==> src/rtl/seq_pkg.sv <==
// Shared definitions for the sequence-detector feeder path: FSM state encodings
// and the default serial word width.
package seq_pkg;

   typedef enum logic {
      ST_IDLE  = 1'b0,
      ST_SHIFT = 1'b1
   } seq_state_e;

   localparam int SEQ_WORD_W = 8;

endpackage

==> src/rtl/seq_bit_serializer_if.sv <==
// Parallel-in / serial-out bundle between an upstream word source (master)
// and the bit serializer (slave).
interface seq_bit_serializer_if
   import seq_pkg::*;
#(
   parameter int WIDTH = SEQ_WORD_W
) ();

   logic [WIDTH-1:0] din;
   logic             din_valid;
   logic             din_ready;
   logic             ser_out;
   logic             ser_valid;
   logic             last_bit;
   logic             busy;

   modport master (
      output din, din_valid,
      input  din_ready, ser_out, ser_valid, last_bit, busy
   );

   modport slave (
      input  din, din_valid,
      output din_ready, ser_out, ser_valid, last_bit, busy
   );

endinterface

==> src/rtl/seq_hold_buf.sv <==
// One-entry holding register for the next word. ready_q is kept as its own flop
// so the upstream ready signal never passes through logic.
module seq_hold_buf #(
   parameter int WIDTH = 8
) (
   input  logic             clk,
   input  logic             rst_n,
   input  logic             wr,
   input  logic             pop,
   input  logic [WIDTH-1:0] wdata,
   output logic [WIDTH-1:0] rdata,
   output logic             buf_valid,
   output logic             ready
);

   logic [WIDTH-1:0] data_q, data_d;
   logic             valid_q, valid_d;
   logic             ready_q, ready_d;

   // Next-state for the entry; pop and write never coincide because a write
   // needs ready, which is low while the entry is occupied.
   always_comb begin
      data_d  = data_q;
      valid_d = valid_q;
      if (pop) begin
         valid_d = 1'b0;
      end else if (wr) begin
         data_d  = wdata;
         valid_d = 1'b1;
      end else begin
         valid_d = valid_q;
      end
      ready_d = ~valid_d;
   end

   // Entry storage.
   always_ff @(posedge clk or negedge rst_n) begin
      if (!rst_n) begin
         data_q  <= {WIDTH{1'b0}};
         valid_q <= 1'b0;
         ready_q <= 1'b1;
      end else begin
         data_q  <= data_d;
         valid_q <= valid_d;
         ready_q <= ready_d;
      end
   end

   assign rdata     = data_q;
   assign buf_valid = valid_q;
   assign ready     = ready_q;

endmodule

==> src/rtl/seq_bit_serializer.sv <==
// Word-to-bit serializer feeding the sequence detector. A holding buffer keeps
// back-to-back words gapless; every output is taken straight from a flop.
module seq_bit_serializer
   import seq_pkg::*;
#(
   parameter int   WIDTH     = SEQ_WORD_W,
   parameter bit   MSB_FIRST = 1'b1,
   parameter logic IDLE_BIT  = 1'b0
) (
   input  logic                 clk,
   input  logic                 rst_n,
   seq_bit_serializer_if.slave  bus
);

   localparam int             CW        = $clog2(WIDTH);
   localparam logic [CW-1:0]  LAST_CNT  = CW'(WIDTH - 1);
   localparam int             OUT_IDX   = MSB_FIRST ? WIDTH - 1 : 0;
   localparam logic [WIDTH-1:0] IDLE_WORD = {WIDTH{IDLE_BIT}};

   seq_state_e       state_q, state_d;
   logic [CW-1:0]    cnt_q, cnt_d;
   logic [WIDTH-1:0] shreg_q, shreg_d;
   logic             last_q, last_d;
   logic             busy_q, busy_d;

   logic             accept_s, last_s, wr_s, pop_s;
   logic             buf_valid_s, ready_s;
   logic [WIDTH-1:0] buf_data_s;

   seq_hold_buf #(.WIDTH(WIDTH)) u_hold_buf (
      .clk       (clk),
      .rst_n     (rst_n),
      .wr        (wr_s),
      .pop       (pop_s),
      .wdata     (bus.din),
      .rdata     (buf_data_s),
      .buf_valid (buf_valid_s),
      .ready     (ready_s)
   );

   assign accept_s = bus.din_valid & ready_s;
   assign last_s   = (state_q == ST_SHIFT) && (cnt_q == LAST_CNT);

   // Next state, counter and shift register. Going idle refills the shift
   // register with IDLE_BIT so ser_out can stay a plain flop output.
   always_comb begin
      state_d = state_q;
      cnt_d   = cnt_q;
      shreg_d = shreg_q;
      wr_s    = 1'b0;
      pop_s   = 1'b0;
      case (state_q)
         ST_IDLE: begin
            if (accept_s) begin
               state_d = ST_SHIFT;
               cnt_d   = {CW{1'b0}};
               shreg_d = bus.din;
            end else begin
               shreg_d = IDLE_WORD;
            end
         end
         ST_SHIFT: begin
            if (!last_s) begin
               cnt_d = cnt_q + CW'(1);
               wr_s  = accept_s;
               if (MSB_FIRST) begin
                  shreg_d = {shreg_q[WIDTH-2:0], IDLE_BIT};
               end else begin
                  shreg_d = {IDLE_BIT, shreg_q[WIDTH-1:1]};
               end
            end else if (buf_valid_s) begin
               pop_s   = 1'b1;
               cnt_d   = {CW{1'b0}};
               shreg_d = buf_data_s;
            end else if (accept_s) begin
               cnt_d   = {CW{1'b0}};
               shreg_d = bus.din;
            end else begin
               state_d = ST_IDLE;
               cnt_d   = {CW{1'b0}};
               shreg_d = IDLE_WORD;
            end
         end
         default: begin
            state_d = ST_IDLE;
            cnt_d   = {CW{1'b0}};
            shreg_d = IDLE_WORD;
         end
      endcase
      last_d = (state_d == ST_SHIFT) && (cnt_d == LAST_CNT);
      busy_d = (state_d == ST_SHIFT) | wr_s | (buf_valid_s & ~pop_s);
   end

   // FSM, counter, shift register and registered status outputs.
   always_ff @(posedge clk or negedge rst_n) begin
      if (!rst_n) begin
         state_q <= ST_IDLE;
         cnt_q   <= {CW{1'b0}};
         shreg_q <= IDLE_WORD;
         last_q  <= 1'b0;
         busy_q  <= 1'b0;
      end else begin
         state_q <= state_d;
         cnt_q   <= cnt_d;
         shreg_q <= shreg_d;
         last_q  <= last_d;
         busy_q  <= busy_d;
      end
   end

   assign bus.ser_out   = shreg_q[OUT_IDX];
   assign bus.ser_valid = (state_q == ST_SHIFT);
   assign bus.last_bit  = last_q;
   assign bus.busy      = busy_q;
   assign bus.din_ready = ready_s;

endmodule

==> src/flat_wrapper.sv <==
// flat-port wrapper written by rule: the top's interface ports become plain ports
module seq_bit_serializer_flat import seq_pkg::*;
#(
   parameter int   WIDTH     = SEQ_WORD_W,
   parameter bit   MSB_FIRST = 1'b1,
   parameter logic IDLE_BIT  = 1'b0
)
  (clk, rst_n, bus_din, bus_din_valid, bus_din_ready, bus_ser_out, bus_ser_valid, bus_last_bit, bus_busy);
  seq_bit_serializer_if #(.WIDTH(WIDTH)) bus_i ();
  input  logic clk;
  input  logic rst_n;
  input wire logic [$bits(bus_i.din)-1:0] bus_din;
  input wire logic [$bits(bus_i.din_valid)-1:0] bus_din_valid;
  output wire logic [$bits(bus_i.din_ready)-1:0] bus_din_ready;
  output wire logic [$bits(bus_i.ser_out)-1:0] bus_ser_out;
  output wire logic [$bits(bus_i.ser_valid)-1:0] bus_ser_valid;
  output wire logic [$bits(bus_i.last_bit)-1:0] bus_last_bit;
  output wire logic [$bits(bus_i.busy)-1:0] bus_busy;
  assign bus_i.din = bus_din;
  assign bus_i.din_valid = bus_din_valid;
  assign bus_din_ready = bus_i.din_ready;
  assign bus_ser_out = bus_i.ser_out;
  assign bus_ser_valid = bus_i.ser_valid;
  assign bus_last_bit = bus_i.last_bit;
  assign bus_busy = bus_i.busy;
  seq_bit_serializer #(.WIDTH(WIDTH), .MSB_FIRST(MSB_FIRST), .IDLE_BIT(IDLE_BIT)) u_core (.clk(clk), .rst_n(rst_n), .bus(bus_i));
endmodule
==> config.mk <==
export PLATFORM = ihp-sg13g2
export DESIGN_NAME = seq_bit_serializer_flat
export DESIGN_NICKNAME = d
export VERILOG_FILES = /design/src/rtl/seq_pkg.sv /design/src/rtl/seq_bit_serializer_if.sv /design/src/rtl/seq_hold_buf.sv /design/src/rtl/seq_bit_serializer.sv /design/src/flat_wrapper.sv
export SDC_FILE = /design/constraint.sdc
export NUM_CORES = 1
export LEC_CHECK = 0
export BUFFER_PORTS_ARGS = -buffer_cell sg13g2_buf_2
export CAP_MARGIN = 20
export CORE_AREA = 25 25 88 91
export CTS_BUF_LIST = sg13g2_buf_2
export DETAILED_ROUTE_END_ITERATION = 8
export DIE_AREA = 0 0 113 116
export GPL_TIMING_DRIVEN = 0
export PLACE_DENSITY_LB_ADDON = 0.25
export SKIP_CTS_REPAIR_TIMING = 1
export SLEW_MARGIN = 0
export SYNTH_ARGS = -nofsm -noshare
export SYNTH_HDL_FRONTEND = slang
export SYNTH_SLANG_ARGS = --single-unit
==> constraint.sdc <==
create_clock -name clk -period 1.2 [get_ports clk]
set_clock_uncertainty 0.15 [all_clocks]
set_input_delay 0.12 -clock clk [delete_from_list [all_inputs] [get_ports clk]]
set_output_delay 0.12 -clock clk [all_outputs]
set_load 0.02 [all_outputs]
==> flow_metrics.env, run 1 <==
export IMPL_slew_headroom=0.912
export IMPL_synthCells=97
export IMPL_synth_seq_cells=24
export IMPL_rows=17
export IMPL_synth_common_cells="24 x dfrbpq_1, 14 x nand2_1, 9 x nor2_1"
export IMPL_portBuffers=15
export IMPL_max_cap_violations=0
export IMPL_fillers=208
export IMPL_routed_wirelength_mm=3.29
export IMPL_reg2reg_from="u_core.bus.ser_valid$_DFF_PN0_"
export IMPL_synth_area_um2=1930
export IMPL_setup_viol=0
export IMPL_rsz0062_at_grt="false"
export IMPL_metal3_length_mm=1.46
export IMPL_fin_crit_sh=0.935
export IMPL_yosysMostFrequentCell="dfrbpq_1"
export IMPL_h_tree_depth=2
export IMPL_fmax_ghz=0.892
export IMPL_final_antenna_net_count=0
export IMPL_synth_top_area_frac=0.608
export IMPL_clock_path_buffers=2
export IMPL_whs_path_depth=5
export IMPL_grt_use_total=0.0369
export IMPL_dp_hpwl_mm=2.39
export IMPL_synthesis_nets=108
export IMPL_leakagePower_nw=119
export IMPL_criticalPathCategory="primary input to flop"
export IMPL_vias_per_cell=5.90
export IMPL_dp_slack_ps=-10.4
export IMPL_place_inst=119
export IMPL_nets=147
export IMPL_drv_slew=0
export IMPL_die_h_um=116
export IMPL_drive_above_1_share=0.239
export IMPL_required_ps=1140
export IMPL_place_gp_congestion=0.483
export IMPL_taps=0
export IMPL_fin_crit_ps=1120
export IMPL_syn_avg_cell_area_um2=19.9
export IMPL_drtIter0Drc=66
export IMPL_cts_root_buf="buf_2"
export IMPL_hold_path_class="primary input to flop"
export IMPL_num_vias=790
export IMPL_drt_pass1_iterations=4
export IMPL_ios=16
export IMPL_die_x_um=113
export IMPL_ir_drop_v=0.0144
export IMPL_path_clk_slew_ps=60
export IMPL_wl_metal2_mm=1.80
export IMPL_wire_per_inst_um=24.6
export IMPL_grt_max_degree=9
export IMPL_drv_fanout=0
export IMPL_regArea_um2=1180
export IMPL_cts_made_buffers=5
export IMPL_grt_pass1_wl_mm=5.24
export IMPL_ys_seq_area_frac=0.608
export IMPL_drc_errors=0
export IMPL_cts_sinks=24
export IMPL_hold_violations=0
export IMPL_power_density_nw_per_um2=1200
export IMPL_antenna_found_initial=0
export IMPL_reg2reg_slack_ps=80
export IMPL_die_area_um2=13100
export IMPL_synthFlopType="dfrbpq_1"
export IMPL_synth_area_top_cells="dfrbpq_1 61%, mux2_1 7.5%, a221oi_1 5.3%, nand2_1 5.3%, nor2_1 3.4%"
export IMPL_holdCritStartpoint="bus_din_valid"
export IMPL_fin_ws_ps=78.4
export IMPL_crit_arrival_ps=1060
export IMPL_status="finished, final reports clean"
export IMPL_syn_to_final_growth_pct=21.7
export IMPL_cts_tree="built"
export IMPL_start_util=0.482
export IMPL_grt_overflow_total=0
export IMPL_startpoint_type="primary input"
export IMPL_synth_distinct_cells=22
export IMPL_fin_util=0.587
export IMPL_worst_pin_slew_ps=219
export IMPL_grt_pass1_vias=833
export IMPL_multi_input_area_um2=680
export IMPL_cp_max_fo=8
export IMPL_rr_endpoint="u_core.shreg_q[5]$_DFF_PN0_"
export IMPL_clk_latency_ps=200
export IMPL_yosysWarningCount=1
export IMPL_critPathCaptureType="flop"
export IMPL_worstHoldEndpoint="u_core.shreg_q[3]$_DFF_PN0_"
export IMPL_core_area_um2=4010
export IMPL_synth_top_area_cell="dfrbpq_1"
export IMPL_layout_cells_non_filler=134
export IMPL_antenna_diode_count=0
export IMPL_wl_metal4_um=32
export IMPL_r2r_cells=6
-- through the flow --
stage | power (mW) | area, µm² | setup TNS (ps) | hold slack, ps
floorplan | 2.30 | 1930 | 0 | 67.0
global placement | 2.50 | 2070 | 0 | 140
detailed placement | 2.54 | 2120 | -41.8 | 140
CTS | 2.77 | 2170 | -256 | -54.5
global route | 2.99 | 2350 | 0 | 131
finish | 2.83 | 2350 | 0 | 120
-- how the worst max path moves through the flow --
| stage | from | endpoint | slack [ps] | depth (start not counted) |
|---|---|---|---|---|
| finish | bus_din_valid | u_core.u_hold_buf.rdata[3]$_DFFE_PN0P_ | 80 | 6 |
| global placement | u_core.cnt_q[0]$_DFF_PN0_ | u_core.u_hold_buf.rdata[4]$_DFFE_PN0P_ | 10 | 3 |
| CTS | u_core.cnt_q[2]$_DFF_PN0_ | u_core.u_hold_buf.rdata[3]$_DFFE_PN0P_ | -30 | 3 |
| floorplan | u_core.bus.ser_valid$_DFF_PN0_ | u_core.u_hold_buf.rdata[1]$_DFFE_PN0P_ | 80 | 4 |
| detailed placement | u_core.cnt_q[2]$_DFF_PN0_ | u_core.u_hold_buf.rdata[3]$_DFFE_PN0P_ | -10 | 3 |
| global route | u_core.bus.ser_valid$_DFF_PN0_ | u_core.shreg_q[5]$_DFF_PN0_ | 20 | 6 |
-- cell usage in the layout, fill, tap and decap left out --
cell type,Yosys,final
nor2b_1,1,1
a221oi_1,7,7
dfrbpq_1,24,21
buf_8,1,2
buf_4,0,1
buf_1,5,9
nor2_1,9,9
and3_2,1,1
dlygate4sd3_1,0,9
mux2_1,8,8
nor3_1,7,7
xor2_1,1,1
o21ai_1,6,6
buf_2,0,22
nor3_2,1,1
nand4_1,1,1
a21oi_1,1,1
inv_2,1,1
nand2b_2,1,1
nand2b_1,1,1
nand2_1,14,14
xnor2_1,1,1
dfrbpq_2,0,3
a22oi_1,1,1
inv_1,2,2
nand3_1,3,3
-- registers in the layout, summed over array words and instances, names as in the netlist --
name and count:
u_core.bus.busy 1, u_core.u_hold_buf.buf_valid 1, u_core.cnt_q 3, u_core.u_hold_buf.rdata 8
u_core.u_hold_buf.ready 1, u_core.bus.last_bit 1, u_core.bus.ser_valid 1, u_core.shreg_q 8
-- final cells by class --
type / count / area share
Buffer: 6 / 0.0270
Timing Repair Buffer: 32 / 0.155
Inverter: 3 / 0.00771
Clock buffer: 5 / 0.0193
Sequential cell: 24 / 0.502
Multi-Input combinational cell: 64 / 0.289
-- power breakdown --
| group | total [mW] | switching, mW | internal [mW] |
|---|---|---|---|
| Combinational | 0.852 | 0.415 | 0.436 |
| Clock | 0.237 | 0.153 | 0.0834 |
| Sequential | 1.74 | 0.132 | 1.61 |
-- critical path: stages --
cell and delay, ps:
buf_2 60, dlygate4sd3_1 370, nand2b_2 100, nor3_2 140, buf_8 120, mux2_1 160
-- kinds of logic after synthesis --
kind of cell,synth area share
flip-flops,0.608
buffers and inverters,0.0403
XOR/XNOR,0.0150
AND/OR/NAND/NOR,0.171
AO/OA/AOI/OAI,0.0910
multiplexers,0.0750
-- per-layer routing --
metal   GRT usage  up-vias  share of wire
Metal4          0        0         0.0097
Metal2     0.0911      346           0.55
Metal1          -      436              -
Metal3     0.0594        8           0.44
Metal5          0        -              0
Power figures use the tool's default switching activity.
==> run 2: changes to the inputs <==
CORE_AREA = 18 18 81 84   (was 25 25 88 91)
DIE_AREA = 0 0 99 102   (was 0 0 113 116)
clock period = 1.4 ns   (was 1.2 ns; I/O delays follow)
==> flow_metrics.env, run 2 (same netlist as run 1, synthesis figures left out) <==
export IMPL_startpoint_type="primary input"
export IMPL_fin_crit_sh=0.930
export IMPL_grt_util_metal4=0
export IMPL_die_h_um=102
export IMPL_busiest_layer="Metal2"
export IMPL_max_cap_violations=0
export IMPL_taps=0
export IMPL_grt_use_total=0.0485
export IMPL_dp_hpwl_mm=2.35
export IMPL_ios=16
export IMPL_reg2reg_slack_ps=150
export IMPL_drt_pass1_iterations=4
export IMPL_wire_per_inst_um=23.7
export IMPL_fin_crit_ps=1300
export IMPL_drive_above_1_share=0.188
export IMPL_r2r_cells=6
export IMPL_drtIter0Drc=54
export IMPL_fmax_ghz=0.768
export IMPL_die_area_um2=10100
export IMPL_switchingPower_mw=0.600
export IMPL_metal3_usage=0.0803
export IMPL_clockPowerShare=0.087
export IMPL_p_total_mw=2.39
export IMPL_drv_fanout=0
export IMPL_routed_wirelength_mm=3.15
export IMPL_portBuffers=15
export IMPL_gr_usage_metal2=0.117
export IMPL_grt_max_degree=9
export IMPL_crit_arrival_ps=1250
export IMPL_num_vias=792
export IMPL_final_common_cell="dfrbpq_1"
export IMPL_start_util=0.482
export IMPL_path_clk_slew_ps=70
export IMPL_hold_path_class="primary input to asynchronous set/reset pin"
export IMPL_ir_drop_v=0.00421
export IMPL_required_ps=1340
export IMPL_grt_pass1_wl_mm=5.18
export IMPL_power_density_nw_per_um2=1030
export IMPL_cts_sinks=24
export IMPL_fin_ws_ps=98.2
export IMPL_cp_max_fo=8
export IMPL_criticalPathCategory="primary input to flop"
export IMPL_drv_slew=0
export IMPL_dp_slack_ps=182
export IMPL_final_antenna_net_count=0
export IMPL_clk_latency_ps=200
export IMPL_rows=17
export IMPL_place_inst=119
export IMPL_grt_overflow_total=0
export IMPL_cts_tree="built"
export IMPL_slew_headroom=0.843
export IMPL_leakagePower_nw=117
export IMPL_hold_ws_ps=157
export IMPL_antenna_diode_count=0
export IMPL_core_area_um2=4010
export IMPL_seqPwrFrac=0.620
export IMPL_syn_to_final_growth_pct=19.6
export IMPL_grt_pass1_vias=844
export IMPL_combPwrFrac=0.293
export IMPL_h_tree_depth=2
export IMPL_internal_power_mw=1.79
export IMPL_reg2reg_from="u_core.cnt_q[2]$_DFF_PN0_"
export IMPL_hold_violations=0
export IMPL_cp_startpoint="bus_din_valid"
export IMPL_die_x_um=99
export IMPL_status="finished, final reports clean"
export IMPL_nets=146
export IMPL_layout_cells_non_filler=133
export IMPL_worst_pin_slew_ps=394
export IMPL_rsz0062_at_grt="false"
export IMPL_setup_viol=0
export IMPL_cts_made_buffers=5
export IMPL_drc_errors=0
export IMPL_mostFrequentLayoutCells="24 x dfrbpq_1, 20 x buf_2, 14 x nand2_1"
export IMPL_place_gp_congestion=0.455
export IMPL_critPathCaptureType="flop"
export IMPL_vias_per_cell=5.95
export IMPL_netSwitchingFraction=0.251
export IMPL_fin_setup_tns_ps=0
export IMPL_cts_root_buf="buf_2"
export IMPL_clock_path_buffers=2
export IMPL_antenna_found_initial=0
-- run 2: cell count changes in the layout (fill, tap and decap cells not counted), sizes merged --
cell | previous run | this run
buf | 34 | 33
-- run 2: worst paths after layout --
check                                                          to
max                        u_core.u_hold_buf.rdata[1]$_DFFE_PN0P_
min                                     u_core.cnt_q[0]$_DFF_PN0_
max reg2reg                           u_core.shreg_q[4]$_DFF_PN0_
min reg2reg                           u_core.shreg_q[0]$_DFF_PN0_
max in group asynchronous       u_core.u_hold_buf.ready$_DFF_PN1_
min in group clk                      u_core.shreg_q[0]$_DFF_PN0_
-- run 2: area by class of cell --
class                      count  area, µm²
inverter                       3       18.1
sequential                    24       1180
buffer                         6       59.9
clock buffer                   5       45.4
fill                         224       1700
multi-input combinational     64        680
timing repair buffer          31        334
-- run 2: metrics by stage --
stage | util | instance area (µm²)
2_1_floorplan | - | 1930
3_3_place_gp | 0.516 | 2070
3_5_place_dp | 0.529 | 2120
4_1_cts | 0.540 | 2170
5_1_grt | 0.577 | 2310
6_report | 0.577 | 2310
-- run 2: power by group through the flow --
stage                     clock (mW)  sequential (mW)  combinational [mW]
after floorplan                    0             1.50               0.476
after global placement             0             1.49               0.644
after detailed placement           0             1.50               0.683
after CTS                      0.210             1.48               0.689
after global routing           0.240             1.50               0.779
final                          0.208             1.48               0.699
-- run 2: layer usage --
metal / wire [µm] / part of all wire / vias to the layer above
Metal1: - / - / 436
Metal2: 1720 / 0.55 / 350
Metal3: 1380 / 0.44 / 6
Metal4: 45 / 0.014 / 0
Metal5: 0 / 0 / -
-- run 2: critical path, cell delays in order --
cell,delay [ps]
dlygate4sd3_1,340
buf_2,80
nand2b_2,90
nor3_2,350
mux2_1,240
==> run 3: changes to the inputs <==
CELL_PAD_IN_SITES_DETAIL_PLACEMENT = 1   (was unset)
CELL_PAD_IN_SITES_GLOBAL_PLACEMENT = 2   (was unset)
CORE_AREA = unset   (was 18 18 81 84)
CORE_ASPECT_RATIO = 1.1   (was unset)
CORE_UTILIZATION = 43   (was unset)
DIE_AREA = unset   (was 0 0 99 102)
==> flow_metrics.env, run 3 (same netlist as run 1, synthesis figures left out) <==
export IMPL_leakagePower_nw=126
export IMPL_hold_path_class="primary input to asynchronous set/reset pin"
export IMPL_antenna_found_initial=0
export IMPL_reg2reg_slack_ps=120
export IMPL_hold_violations=0
export IMPL_startpoint_type="primary input"
export IMPL_drive_above_1_share=0.188
export IMPL_core_area_um2=4310
export IMPL_grt_pass1_vias=874
export IMPL_place_inst=119
export IMPL_status="finished, final reports clean"
export IMPL_layout_cells_non_filler=133
export IMPL_rows=18
export IMPL_worst_pin_slew_ps=427
export IMPL_die_x_um=98.9
export IMPL_fin_setup_tns_ps=0
export IMPL_max_cap_violations=0
export IMPL_die_area_um2=10400
export IMPL_fmax_ghz=0.754
export IMPL_syn_to_final_growth_pct=19.6
export IMPL_drc_errors=0
export IMPL_vias_per_cell=6.27
export IMPL_place_gp_congestion=0.454
export IMPL_cts_made_buffers=5
export IMPL_portBuffers=15
export IMPL_clk_latency_ps=210
export IMPL_drtIter0Drc=40
export IMPL_routed_wirelength_mm=3.53
export IMPL_ir_drop_v=0.00295
export IMPL_cp_startpoint="bus_din_valid"
export IMPL_required_ps=1350
export IMPL_cp_endpoint="u_core.u_hold_buf.rdata[5]$_DFFE_PN0P_"
export IMPL_hold_ws_ps=107
export IMPL_grt_use_total=0.0525
export IMPL_criticalPathCategory="primary input to flop"
export IMPL_r2r_cells=6
export IMPL_rr_endpoint="u_core.shreg_q[6]$_DFF_PN0_"
export IMPL_mostFrequentLayoutCells="24 x dfrbpq_1, 20 x buf_2, 14 x nand2_1"
export IMPL_rsz0062_at_grt="false"
export IMPL_setup_viol=0
export IMPL_fin_area_um2=2310
export IMPL_fin_crit_sh=0.947
export IMPL_fin_crit_ps=1330
export IMPL_start_util=0.449
export IMPL_h_tree_depth=2
export IMPL_num_vias=834
export IMPL_power_density_nw_per_um2=1040
export IMPL_cts_root_buf="buf_2"
export IMPL_slew_headroom=0.830
export IMPL_grt_overflow_total=0
export IMPL_path_clk_slew_ps=60
export IMPL_drv_slew=0
export IMPL_antenna_diode_count=0
export IMPL_clock_path_buffers=2
export IMPL_taps=0
export IMPL_crit_arrival_ps=1270
export IMPL_die_h_um=105
export IMPL_critPathCaptureType="flop"
export IMPL_cp_max_fo=8
export IMPL_drv_fanout=0
export IMPL_reg2reg_from="u_core.cnt_q[0]$_DFF_PN0_"
export IMPL_grt_max_degree=9
export IMPL_cts_sinks=24
export IMPL_dpl_cell_area_um2=2120
export IMPL_final_common_cell="dfrbpq_1"
export IMPL_grt_pass1_wl_mm=5.73
export IMPL_dp_hpwl_mm=2.54
export IMPL_cts_tree="built"
export IMPL_nets=146
export IMPL_drt_pass1_iterations=4
export IMPL_final_antenna_net_count=0
export IMPL_ios=16
export IMPL_wire_per_inst_um=26.5
==> run 3: worst min path at each step <==
stage                                            from                          end  slack (ps)  cells after the start
2_1_floorplan                                   rst_n    u_core.bus.busy$_DFF_PN0_          90                      0
3_3_place_gp   u_core.u_hold_buf.rdata[0]$_DFFE_PN0P_  u_core.shreg_q[0]$_DFF_PN0_         140                      2
3_5_place_dp   u_core.u_hold_buf.rdata[0]$_DFFE_PN0P_  u_core.shreg_q[0]$_DFF_PN0_         150                      2
4_1_cts                                    bus_din[0]  u_core.shreg_q[0]$_DFF_PN0_         -50                      3
5_1_grt                                         rst_n    u_core.cnt_q[1]$_DFF_PN0_         100                      2
6_report                                        rst_n    u_core.cnt_q[1]$_DFF_PN0_         110                      2
==> run 3: critical path, cell delays in order <==
cell and delay [ps]:
dlygate4sd3_1 350, buf_2 80, nand2b_2 90, nor3_2 370, mux2_1 240
==> run 3: routing by layer <==
metal   wire length, µm  vias to the layer above  part of all wire  GRT usage
Metal1                -                      434                 -          -
Metal2             1910                      394              0.54      0.140
Metal3             1600                        6              0.45     0.0779
Metal4               22                        0            0.0062          0
Metal5                0                        -                 0          0
==> run 3: area by class of cell <==
| cell class | instances | area [µm²] |
|---|---|---|
| fill | 280 | 2000 |
| inverter | 3 | 18.1 |
| buffer | 6 | 59.9 |
| clock buffer | 5 | 45.4 |
| multi-input combinational | 64 | 680 |
| timing repair buffer | 31 | 334 |
| sequential | 24 | 1180 |
==> run 3: power by group <==
group          switching [mW]  internal [mW]  total (mW)
Sequential              0.120           1.37        1.49
Combinational           0.360          0.346       0.706
Clock                   0.141         0.0715       0.213
Total                   0.622           1.79        2.41
==> run 3: stage by stage <==
step | utilization | power, mW | setup WS (ps)
2_1_floorplan | - | 1.97 | 277
3_3_place_gp | 0.480 | 2.15 | 183
3_5_place_dp | 0.492 | 2.20 | 163
4_1_cts | 0.503 | 2.40 | 133
5_1_grt | 0.537 | 2.54 | 4.44
6_report | 0.537 | 2.41 | 74.0
